==> config.mk <==
export PLATFORM = ihp-sg13g2
export DESIGN_NAME = shtp_rx_framer
export DESIGN_NICKNAME = d
export VERILOG_FILES = /design/src/rtl/shtp_rx_framer.sv
export SDC_FILE = /design/constraint.sdc
export NUM_CORES = 1
export LEC_CHECK = 0
export ABC_AREA = 0
export BUFFER_PORTS_ARGS = -buffer_cell sg13g2_buf_2
export CAP_MARGIN = 40
export CORE_MARGIN = 20
export CORE_UTILIZATION = 54
export DETAILED_ROUTE_END_ITERATION = 7
export PLACE_DENSITY = 0.71
export SETUP_SLACK_MARGIN = 0.05
export SYNTH_ARGS = -nofsm -noshare
export SYNTH_HDL_FRONTEND = slang
export SYNTH_SLANG_ARGS = --single-unit
==> constraint.sdc <==
create_clock -name clk -period 2.5 [get_ports clk]
set_input_delay 0.25 -clock clk [delete_from_list [all_inputs] [get_ports clk]]
set_output_delay 0.25 -clock clk [all_outputs]
set_load 0.005 [all_outputs]
==> src/rtl/shtp_rx_framer.sv <==
// shtp_rx_framer: SHTP receive framer; header parse, single packet buffer, valid/ack delivery.
// Optional per-channel sequence gap detection is compiled in with `define SHTP_SEQ_CHECK_EN.
module shtp_rx_framer #(
    parameter int MAX_PAYLOAD = 128,
    parameter int ADDR_W      = $clog2(MAX_PAYLOAD)
) (
    input  logic              clk,
    input  logic              rst_n,
    input  logic              frame_active,
    input  logic              byte_valid,
    input  logic [7:0]        byte_data,
    output logic              pkt_valid,
    output logic [7:0]        pkt_channel,
    output logic [7:0]        pkt_seq,
    output logic [14:0]       pkt_len,
    output logic              pkt_cont,
    input  logic [ADDR_W-1:0] rd_addr,
    output logic [7:0]        rd_data,
    input  logic              pkt_ack,
    output logic [7:0]        drop_count,
    output logic              seq_error
);
    typedef enum logic [2:0] {IDLE, HDR, PAYLOAD, HOLD, DRAIN} state_t;
    state_t      state_q;
    logic [2:0]  hdr_idx_q;
    logic [7:0]  b0_q, b1_q, ch_q, seq_q;
    logic [14:0] plen_q, wr_cnt_q, total_d;
    logic [7:0]  drop_q, drop_count_d;
    logic        pkt_valid_q, pkt_cont_q;
    logic [7:0]  pkt_channel_q, pkt_seq_q, rd_data_q;
    logic [14:0] pkt_len_q;
    logic        wr_en;
    logic [7:0]  mem [MAX_PAYLOAD];
`ifdef SHTP_SEQ_CHECK_EN
    logic [7:0]  exp_q [8];
    logic [7:0]  seen_q;
    logic        seq_err_q;
`endif

    // Header total length, saturating drop increment and buffer write strobe.
    always_comb begin
        total_d      = {b1_q[6:0], b0_q};
        drop_count_d = (drop_q == 8'hFF) ? drop_q : drop_q + 8'd1;
        wr_en        = (state_q == PAYLOAD) && frame_active && byte_valid;
    end

    // Framing FSM; in HOLD the header fields double as a shadow parser for frames that must be dropped.
    always_ff @(posedge clk or negedge rst_n) begin
        if (!rst_n) begin
            state_q       <= IDLE;
            hdr_idx_q     <= 3'd0;
            b0_q          <= 8'd0;
            b1_q          <= 8'd0;
            ch_q          <= 8'd0;
            seq_q         <= 8'd0;
            plen_q        <= 15'd0;
            wr_cnt_q      <= 15'd0;
            drop_q        <= 8'd0;
            pkt_valid_q   <= 1'b0;
            pkt_channel_q <= 8'd0;
            pkt_seq_q     <= 8'd0;
            pkt_len_q     <= 15'd0;
            pkt_cont_q    <= 1'b0;
`ifdef SHTP_SEQ_CHECK_EN
            for (int i = 0; i < 8; i++) exp_q[i] <= 8'd0;
            seen_q        <= 8'd0;
            seq_err_q     <= 1'b0;
`endif
        end else begin
            case (state_q)
                IDLE: if (frame_active && byte_valid) begin
                    b0_q      <= byte_data;
                    hdr_idx_q <= 3'd1;
                    state_q   <= HDR;
                end
                HDR: if (!frame_active) begin
                    state_q <= IDLE;
                end else if (byte_valid) begin
                    hdr_idx_q <= hdr_idx_q + 3'd1;
                    if (hdr_idx_q == 3'd1) b1_q <= byte_data;
                    else if (hdr_idx_q == 3'd2) ch_q <= byte_data;
                    else begin
                        seq_q    <= byte_data;
                        wr_cnt_q <= 15'd0;
                        plen_q   <= total_d - 15'd4;
                        if (total_d <= 15'd4) state_q <= DRAIN;
                        else if (total_d - 15'd4 > 15'(MAX_PAYLOAD)) begin
                            drop_q  <= drop_count_d;
                            state_q <= DRAIN;
                        end else state_q <= PAYLOAD;
                    end
                end
                PAYLOAD: if (!frame_active) begin
                    drop_q  <= drop_count_d;
                    state_q <= IDLE;
                end else if (byte_valid) begin
                    wr_cnt_q <= wr_cnt_q + 15'd1;
                    if (wr_cnt_q + 15'd1 == plen_q) begin
                        pkt_valid_q   <= 1'b1;
                        pkt_channel_q <= ch_q;
                        pkt_seq_q     <= seq_q;
                        pkt_len_q     <= plen_q;
                        pkt_cont_q    <= b1_q[7];
                        hdr_idx_q     <= 3'd0;
                        state_q       <= HOLD;
`ifdef SHTP_SEQ_CHECK_EN
                        if (ch_q < 8'd6) begin
                            if (seen_q[ch_q[2:0]] && seq_q != exp_q[ch_q[2:0]]) seq_err_q <= 1'b1;
                            exp_q[ch_q[2:0]]  <= seq_q + 8'd1;
                            seen_q[ch_q[2:0]] <= 1'b1;
                        end
`endif
                    end
                end
                HOLD: if (pkt_ack) begin
                    pkt_valid_q <= 1'b0;
                    hdr_idx_q   <= 3'd0;
                    if (frame_active && (byte_valid || hdr_idx_q != 3'd0)) begin
                        state_q <= DRAIN;
                        if (hdr_idx_q < 3'd4) drop_q <= drop_count_d;
                    end else state_q <= IDLE;
                end else if (!frame_active) begin
                    hdr_idx_q <= 3'd0;
                end else if (byte_valid && hdr_idx_q < 3'd4) begin
                    hdr_idx_q <= hdr_idx_q + 3'd1;
                    if (hdr_idx_q == 3'd0) b0_q <= byte_data;
                    else if (hdr_idx_q == 3'd1) b1_q <= byte_data;
                    else if (hdr_idx_q == 3'd3 && total_d > 15'd4) drop_q <= drop_count_d;
                end
                DRAIN: if (!frame_active) state_q <= IDLE;
                default: state_q <= IDLE;
            endcase
        end
    end

    // Payload buffer write port; contents need no reset.
    always_ff @(posedge clk) begin
        if (wr_en) mem[wr_cnt_q[ADDR_W-1:0]] <= byte_data;
    end

    // Registered read port, one cycle latency.
    always_ff @(posedge clk or negedge rst_n) begin
        if (!rst_n) rd_data_q <= 8'd0;
        else rd_data_q <= mem[rd_addr];
    end

    assign pkt_valid   = pkt_valid_q;
    assign pkt_channel = pkt_channel_q;
    assign pkt_seq     = pkt_seq_q;
    assign pkt_len     = pkt_len_q;
    assign pkt_cont    = pkt_cont_q;
    assign rd_data     = rd_data_q;
    assign drop_count  = drop_q;
`ifdef SHTP_SEQ_CHECK_EN
    assign seq_error   = seq_err_q;
`else
    assign seq_error   = 1'b0;
`endif
endmodule
==> results of run 1 <==
[power groups by stage]
stage / Combinational [mW] / Sequential [mW] / Clock (mW)
4_1_cts: 2.35 / 25.8 / 17.9
3_3_place_gp: 2.31 / 26.0 / 0
5_1_grt: 2.57 / 25.8 / 18.5
2_1_floorplan: 1.97 / 25.7 / 0
3_5_place_dp: 2.34 / 26.0 / 0
6_report: 2.38 / 25.8 / 17.8
[through the flow]
stage | power (mW) | worst slack (ns) | hold slack [ns] | cell area, um2
floorplan | 27.71 | 0.7801 | 0.2708 | 104900
global placement | 28.28 | 0.2047 | 0.2762 | 106000
detailed placement | 28.31 | 0.2197 | 0.2763 | 106000
CTS | 46.00 | 0.2879 | 0.04025 | 115400
global route | 46.93 | 0.1315 | 0.04081 | 115400
finish | 45.99 | 0.2964 | 0.1346 | 115400
[critical path, stage by stage]
cell and delay, ns:
sg13g2_dlygate4sd3_1 0.34, sg13g2_buf_2 0.10, sg13g2_nand2b_1 0.09, sg13g2_nor2_1 0.10, sg13g2_nand2_1 0.29, sg13g2_buf_4 0.18
sg13g2_nor4_1 0.35, sg13g2_buf_1 0.31, sg13g2_nand2_1 0.10, sg13g2_buf_2 0.20, sg13g2_mux2_1 0.17
[routing by layer]
layer / global-route usage / vias up
Metal1: - / 16000
Metal2: 0.2680 / 14720
Metal3: 0.1784 / 443
Metal4: 0.002055 / 8
Metal5: 0 / -
[area by class of cell]
cell class | count | area, um2 | share of cell area
Multi-Input combinational cell | 1964 | 37330 | 0.3235
Inverter | 26 | 141.5 | 0.001226
Clock buffer | 208 | 9413 | 0.08156
Timing Repair Buffer | 611 | 5182 | 0.04490
Tie cell | 1025 | 7439 | 0.06445
Antenna cell | 2 | 10.89 | 0.00009432
Sequential cell | 1141 | 55900 | 0.4843
[state kept, by name (all words and copies together), names as in the netlist]
| signal | count |
|---|---|
| plen_q | 15 |
| pkt_seq | 8 |
| state_q | 3 |
| ch_q | 8 |
| b0_q | 8 |
| pkt_valid | 1 |
| pkt_len | 15 |
| pkt_channel | 8 |
| pkt_cont | 1 |
| wr_cnt_q | 15 |
| drop_count | 8 |
| rd_data | 8 |
| mem | 1024 |
| b1_q | 8 |
| hdr_idx_q | 3 |
| seq_q | 8 |
[cell usage after synthesis]
library cell     number
sg13g2_and2_1        26
sg13g2_a21oi_2        1
sg13g2_or3_1          3
sg13g2_nor3_1        26
sg13g2_a21oi_1       37
sg13g2_and4_1         5
sg13g2_or2_1          3
sg13g2_nand3b_1       2
sg13g2_nor2b_1       21
sg13g2_buf_2        178
sg13g2_mux2_1      1116
sg13g2_and3_1         5
sg13g2_nor3_2         2
sg13g2_buf_1        242
sg13g2_a221oi_1       6
sg13g2_nand2b_1      18
sg13g2_nand2_1      152
sg13g2_xor2_1        11
sg13g2_inv_1         26
sg13g2_buf_16         4
sg13g2_dfrbpq_1    1141
sg13g2_mux4_1       323
sg13g2_a21o_1        11
sg13g2_tielo          1
sg13g2_tiehi          1
sg13g2_buf_4         23
sg13g2_xnor2_1       15
sg13g2_nor2_1        62
sg13g2_nor2_2         2
sg13g2_a22oi_1        8
sg13g2_nor4_1        13
sg13g2_or4_1          4
sg13g2_nand4_1        9
sg13g2_nand2_2        1
sg13g2_nand3_1       23
sg13g2_o21ai_1       57
sg13g2_buf_8          9
sg13g2_nor4_2         2
[logic make-up after synthesis]
family | Yosys count | share of synthesized area
compound gates | 120 | 0.01211
buf+inv | 482 | 0.04350
xor+xnor | 26 | 0.003871
simple gates | 379 | 0.03304
other cells | 2 | 0.0001489
mux | 1439 | 0.3340
flops | 1141 | 0.5734
[path summary, 6_finish.rpt]
path | endpoint | depth (start not counted) | from
hold reg to reg | pkt_valid | 2 | pkt_valid
max in group asynchronous | seq_q[6] | 5 | rst_n
min in group clk | rd_data[3] | 3 | rd_addr[6]
hold / removal | drop_count[0] | 1 | rst_n
setup / recovery | mem[0][1] | 11 | frame_active
setup reg to reg | mem[0][1] | 9 | state_q[0]
==> metrics.md, run 1 <==
| Metric | Value |
|---|---|
| Status | complete, but fails checks |
| Failing checks | fanout limit |
| Total of cells resized after clock tree synthesis | 0 |
| Remaining global-route overflow | 0 |
| Synthesized area | 97,490 um2 |
| Clock transition at the registers of the reported paths | around 0.02 ns |
| Num rows | 111 |
| Maximum clock path buffer count | 4 |
| Reported leakage power | 4780 nW |
| Final number of hold-violating endpoints | 0 |
| Total routing usage reported by global routing | 0.1100 |
| Metal2 WL | 99,230 um |
| Initial cell density of the core | 0.5476 |
| DP HPWL | about 140,000 um |
| Kind of launch point of the worst setup path | input pin |
| Clk pwr share | 0.388 |
| Pin count of the biggest net entering global routing | 17 |
| Mapped Avg Cell Area | about 27 um2 |
| RD Place Congestion | around 0.46 |
| Post-CTS Hold Fix Bufs | 2 |
| Kind of critical path | in2reg |
| Post-Route Setup TNS | 0 ns |
| Post-CTS Setup Repair Bufs | 0 |
| Clock latency of the later-clocked register in the worst-skew pair | 0.42 ns |
| Highest-count cells in the layout ignoring fill and taps | sg13g2_dfrbpq_1 (1,141), sg13g2_mux2_1 (1,116), sg13g2_tiehi (1,024), sg13g2_buf_1 (402), sg13g2_mux4_1 (323) |
| Syn-to-layout area delta | 18.39% |
| Final max-slew violation count | 0 |
| H-Tree Level Count | 5 |
| Pwr per Cell Area | around 400 nW/um2 |
| Required time of the critical path | between 2 and 3 ns |
| Instance count after placement with tap cells included | 4,765 |
| Top Layer Used | Metal5 |
| Routed Antenna Nets | 0 |
| Final routed wirelength across all metal layers | 186,200 um |
| Number of I/O port buffers | 68 |
| Slew headroom | 0.7114 |
| Metal3 wire length | ~83,000 um |
| Synth top area share | 0.5734 |
| Register bit count reported by yosys | approximately 1,100 |
| Setup repair after global routing missed its margin | false |
| Area of the die | approximately 220,000 um2 |
| Initial antenna violation count | 0 |
| Post-synthesis instance total | 3,589 |
| Largest area contributor in the netlist | sg13g2_dfrbpq_1 |
| Num CTS Buffers | roughly 190 |
| Maximum fanout along the worst path | 8 |
| Switching fraction of total power | 0.1591 |
| Clock tree from TritonCTS | built |
| Pre-antenna DRT Iters | 5 |
| Final worst path period share | 0.8815 |
| Data arrival time of the critical path | 2.50 ns |
| Cell at the root of the clock tree | sg13g2_buf_16 |
| Count of fill cells added during filler insertion | 7,713 |
| Most frequent standard cell in the layout excluding fill and tap cells | sg13g2_dfrbpq_1 |
| Count of cell types in the netlist | 38 |
| Highest clock rate | 453.8 MHz |
| Post-route clock skew | about 0.015 ns |
| Die height | 464.9 um |
| # Max-Cap Violations | 0 |
| Number of nets in the final layout | 4,981 |
| Largest vdd supply drop | 0.009924 V |
| Reg2Reg Setup Slack | 0.34 ns |
| Net switching component of the power | ~7.3 mW |
| Final cell count without fillers | 4,977 |
| Flop pwr share | 0.561 |
| First-pass GRT wire length | roughly 270,000 um |
| Final core area utilization | 0.6483 |
| Horiz. Die Dim | 464.9 um |
| Total of endpoints with negative setup slack in the final report | 0 |
| Ratio of routed vias to standard cells | 6.263 |
| Internal cell power | 38.67 mW |
| Fraction of the yosys area taken by sequential cells | 0.5734 |
| Min Clock Period, post-route | 2.204 ns |
| Starting DRC count in detailed routing | 1,437 |
| Post-route DRC | 0 |
| Sinks on Clock Net | about 1,100 |
| Vias in the first global route | ~33,000 |
| Area inside the core boundary | 178,000 um2 |
| Boundary pin count | 70 |
| Tap cells | 0 |
| Warnings from Yosys | 1 |
| Number of vias in the routed layout | 31,170 |
| Combinational group share of total power | 0.052 |
| Ratio of cells with drive above 1 in the final layout | 0.08503 |
| Worst Setup End Kind | flip-flop |
| Path type of the worst min-delay path | in2async |
| Slew of the pin with the lowest slew margin | 0.7236 ns |
| Wirelength per Cell | 37.42 um |
| Largest cells by area after synthesis | sg13g2_dfrbpq_1 (57%), sg13g2_mux2_1 (21%), sg13g2_mux4_1 (13%) |
| Pins over their fanout limit | 1 |
| Total Metal4 wirelength after detailed routing | 3808 um |
Note: power is estimated with default switching activity, not from simulation.
==> run 2, diff against run 1 <==
--- a/config.mk
+++ b/config.mk
@@ -11,6 +11,7 @@
 export CORE_MARGIN = 20
 export CORE_UTILIZATION = 54
 export DETAILED_ROUTE_END_ITERATION = 7
+export GPL_TIMING_DRIVEN = 0
 export PLACE_DENSITY = 0.71
 export SETUP_SLACK_MARGIN = 0.05
 export SYNTH_ARGS = -nofsm -noshare
==> run 2 against run 1 <==
Against the previous run:
- the flow still finishes with violations (fanout limit)
- first-iteration DRC count increased by 79%
- flip-flop and latch count unchanged
- count of clock-buffer cells in the layout unchanged
- fmax decreased by 11%
- highest routed layer unchanged
- total power increased by 1.3%
- final cell count increased by 3.0%
- critical path type unchanged
- global-route usage increased by 3.1 points
- largest power group unchanged
- critical path depth decreased by 1
- hold slack got worse by 0.019 ns
- clock power about the same
==> metrics.md, run 2 (synthesized netlist as in run 1, its figures left out) <==
| Metric | Value |
|---|---|
| Final worst path period share | 0.9911 (was 0.8815) |
| Worst path slowest cell | sg13g2_buf_2 (was sg13g2_nor4_1) |
| DP HPWL | 183,700 um (was 137,300 um) |
| Min Clock Period, post-route | 2.478 ns (was 2.204 ns) |
| Clock transition at the registers of the reported paths | 0.02 ns (about the same) |
| Sinks on Clock Net | 1,141 (unchanged) |
| Final Total Pwr | 46.60 mW (was 45.99 mW) |
| RD Place Congestion | 0.4896 (was 0.4635) |
| Area of the die | 216,100 um2 (unchanged) |
| Tap cells | 0 (unchanged) |
| Setup repair after global routing missed its margin | false (unchanged) |
| Final max-slew violation count | 0 (unchanged) |
| Initial antenna violation count | 7 (was 0) |
| Cell at the root of the clock tree | sg13g2_buf_16 (unchanged) |
| Ratio of routed vias to standard cells | 6.577 (was 6.263) |
| Syn-to-layout area delta | 20.00% (was 18.39%) |
| Ratio of cells with drive above 1 in the final layout | 0.1028 (was 0.08503) |
| Boundary pin count | 70 (unchanged) |
| List of cells traversed by the critical path | buf_2, buf_2, buf_2, buf_2, buf_4, buf_2, buf_2, mux2_1, mux4_1, mux4_1 (was dlygate4sd3_1, buf_2, nand2b_1, nor2_1, nand2_1, buf_4, nor4_1, buf_1, nand2_1, buf_2, mux2_1) |
| Data arrival time of the critical path | 2.74 ns (was 2.50 ns) |
| Die height | 464.9 um (unchanged) |
| Wirelength per Cell | 46.96 um (was 37.42 um) |
| Area inside the core boundary | 178,000 um2 (unchanged) |
| Largest vdd supply drop | 0.006843 V (was 0.009924 V) |
| Highest-count cells in the layout ignoring fill and taps | sg13g2_dfrbpq_1 (1,141), sg13g2_mux2_1 (1,116), sg13g2_tiehi (1,024), sg13g2_buf_1 (452), sg13g2_mux4_1 (323) (was sg13g2_dfrbpq_1 (1,141), sg13g2_mux2_1 (1,116), sg13g2_tiehi (1,024), sg13g2_buf_1 (402), sg13g2_mux4_1 (323)) |
| Worst Setup End Kind | flip-flop (unchanged) |
| Vias in the first global route | 34,680 (was 33,480) |
| Final routed wirelength across all metal layers | 240,800 um (was 186,200 um) |
| Highest clock rate | 403.6 MHz (was 453.8 MHz) |
| Crit-path max cell delay | 0.32 ns (was 0.35 ns) |
| Metal2 usage in global routing | 0.3285 (was 0.2680) |
| Failing checks | fanout limit (unchanged) |
| Pins over their fanout limit | 2 (was 1) |
| Clock latency of the later-clocked register in the worst-skew pair | 0.42 ns (about the same) |
| Starting DRC count in detailed routing | 2,578 (was 1,437) |
| Pin count of the biggest net entering global routing | 17 (unchanged) |
| # Max-Cap Violations | 0 (unchanged) |
| Instance count after placement with tap cells included | 4,916 (was 4,765) |
| Status | complete, but fails checks (unchanged) |
| Library cell appearing most often on the critical path | sg13g2_buf_2 |
| Num CTS Buffers | 192 (unchanged) |
| Total of endpoints with negative setup slack in the final report | 0 (unchanged) |
| Count of fill cells added during filler insertion | 7,652 (was 7,713) |
| Kind of launch point of the worst setup path | input pin (unchanged) |
| Number of I/O port buffers | 52 (was 68) |
| Remaining global-route overflow | 0 (unchanged) |
| Maximum fanout along the worst path | 8 (unchanged) |
| Routed Antenna Nets | 0 (unchanged) |
| Initial cell density of the core | 0.5476 (unchanged) |
| Pre-antenna DRT Iters | 5 (unchanged) |
| Most frequent standard cell in the layout excluding fill and tap cells | sg13g2_dfrbpq_1 (unchanged) |
| Busiest layer in global routing | Metal2 (unchanged) |
| Kind of critical path | in2reg (unchanged) |
| Worst setup timing slack at the placement stage | -1.290 ns (was 0.2197 ns) |
| Final cell count without fillers | 5,128 (was 4,977) |
| Total routing usage reported by global routing | 0.1413 (was 0.1100) |
| Num rows | 111 (unchanged) |
| Pwr per Cell Area | 398.3 nW/um2 (was 398.4 nW/um2) |
| Final number of hold-violating endpoints | 0 (unchanged) |
| Post-route clock skew | 0.01140 ns (was 0.01461 ns) |
| Reported leakage power | 4699 nW (was 4780 nW) |
| Horiz. Die Dim | 464.9 um (unchanged) |
| Maximum clock path buffer count | 4 (unchanged) |
| Grt Metal3 use | 0.2340 (was 0.1784) |
| Number of flip-flops under the largest register name | 1,024 (unchanged) |
| Clock tree from TritonCTS | built (unchanged) |
| Number of nets in the final layout | 5,133 (was 4,981) |
| Slew of the pin with the lowest slew margin | 0.7608 ns (was 0.7236 ns) |
| Path type of the worst min-delay path | in2reg (was in2async) |
| Slew headroom | 0.6966 (was 0.7114) |
| Global-route track usage on Metal4 | 0.01241 (was 0.002055) |
| Post-route worst setup slack | 0.02234 ns (was 0.2964 ns) |
| H-Tree Level Count | 5 (unchanged) |
| Post-route DRC | 0 (unchanged) |
| Number of vias in the routed layout | 33,730 (was 31,170) |
| Required time of the critical path | 2.76 ns (was 2.79 ns) |
| First-pass GRT wire length | 328,300 um (was 271,900 um) |
==> run 2: changes by cell type in the layout (fill, tap and decap cells not counted), sizes merged <==
cell and delta:
buf +153, dlygate4sd3 -1, antennanp -1
==> run 2: through the flow <==
step	instance area [um2]	setup TNS, ns	hold slack, ns	utilization
finish	117000	0	0.1157	0.6571
floorplan	104900	0	0.2708	-
global route	117000	0	0.04173	0.6570
global placement	105400	-0.9122	0.2766	0.5919
CTS	116900	0	0.007627	0.6566
detailed placement	107400	-14.81	0.2819	0.6033
==> run 2: path summary, 6_finish.rpt <==
path / slack (ns) / from / endpoint / depth (start not counted)
min reg2reg: 0.29 / drop_count[2] / drop_count[2] / 1
min in group asynchronous: 0.37 / rst_n / wr_cnt_q[6] / 2
max reg2reg: 0.14 / state_q[0] / mem[110][6] / 12
max in group asynchronous: 1.37 / rst_n / pkt_len[6] / 5
min: 0.12 / pkt_ack / pkt_valid / 2
max: 0.02 / rd_addr[1] / rd_data[1] / 10
==> run 2: routing by layer <==
layer,up-vias,share of wire,routed length [um]
Metal1,16310,-,-
Metal2,16400,0.49,117900
Metal3,993,0.46,110000
Metal4,27,0.052,12580
Metal5,-,0.0013,325
==> run 2: worst max-delay path, delay by kind of cell <==
family | cells | cell delay (ns)
buf+inv | 7 | 1.67
mux | 3 | 0.81
==> run 2: layout make-up <==
cell class                 instances  area (um2)  area share
multi-input combinational       1964       37340      0.3192
clock buffer                     208        9413     0.08047
sequential                      1141       55900      0.4778
buffer                           456        4111     0.03515
inverter                          26       141.5    0.001210
tie                             1025        7439     0.06359
antenna                            1       5.443  0.00004653
timing repair buffer             307        2633     0.02251
==> run 2: where the power goes <==
part / internal [mW] / switching [mW] / total [mW]
Combinational: 1.29 / 1.74 / 3.02
Clock: 12.1 / 5.90 / 18.0
Sequential: 25.4 / 0.161 / 25.6
==> run 2: timing repair <==
action,CTS,global route
endpoints found under the hold margin,1,0
pin swaps,0,3
setup endpoints to repair,85,31
setup buffers,0,4
cloned,0,0
gates resized for setup,32,11
hold buffers,1,0
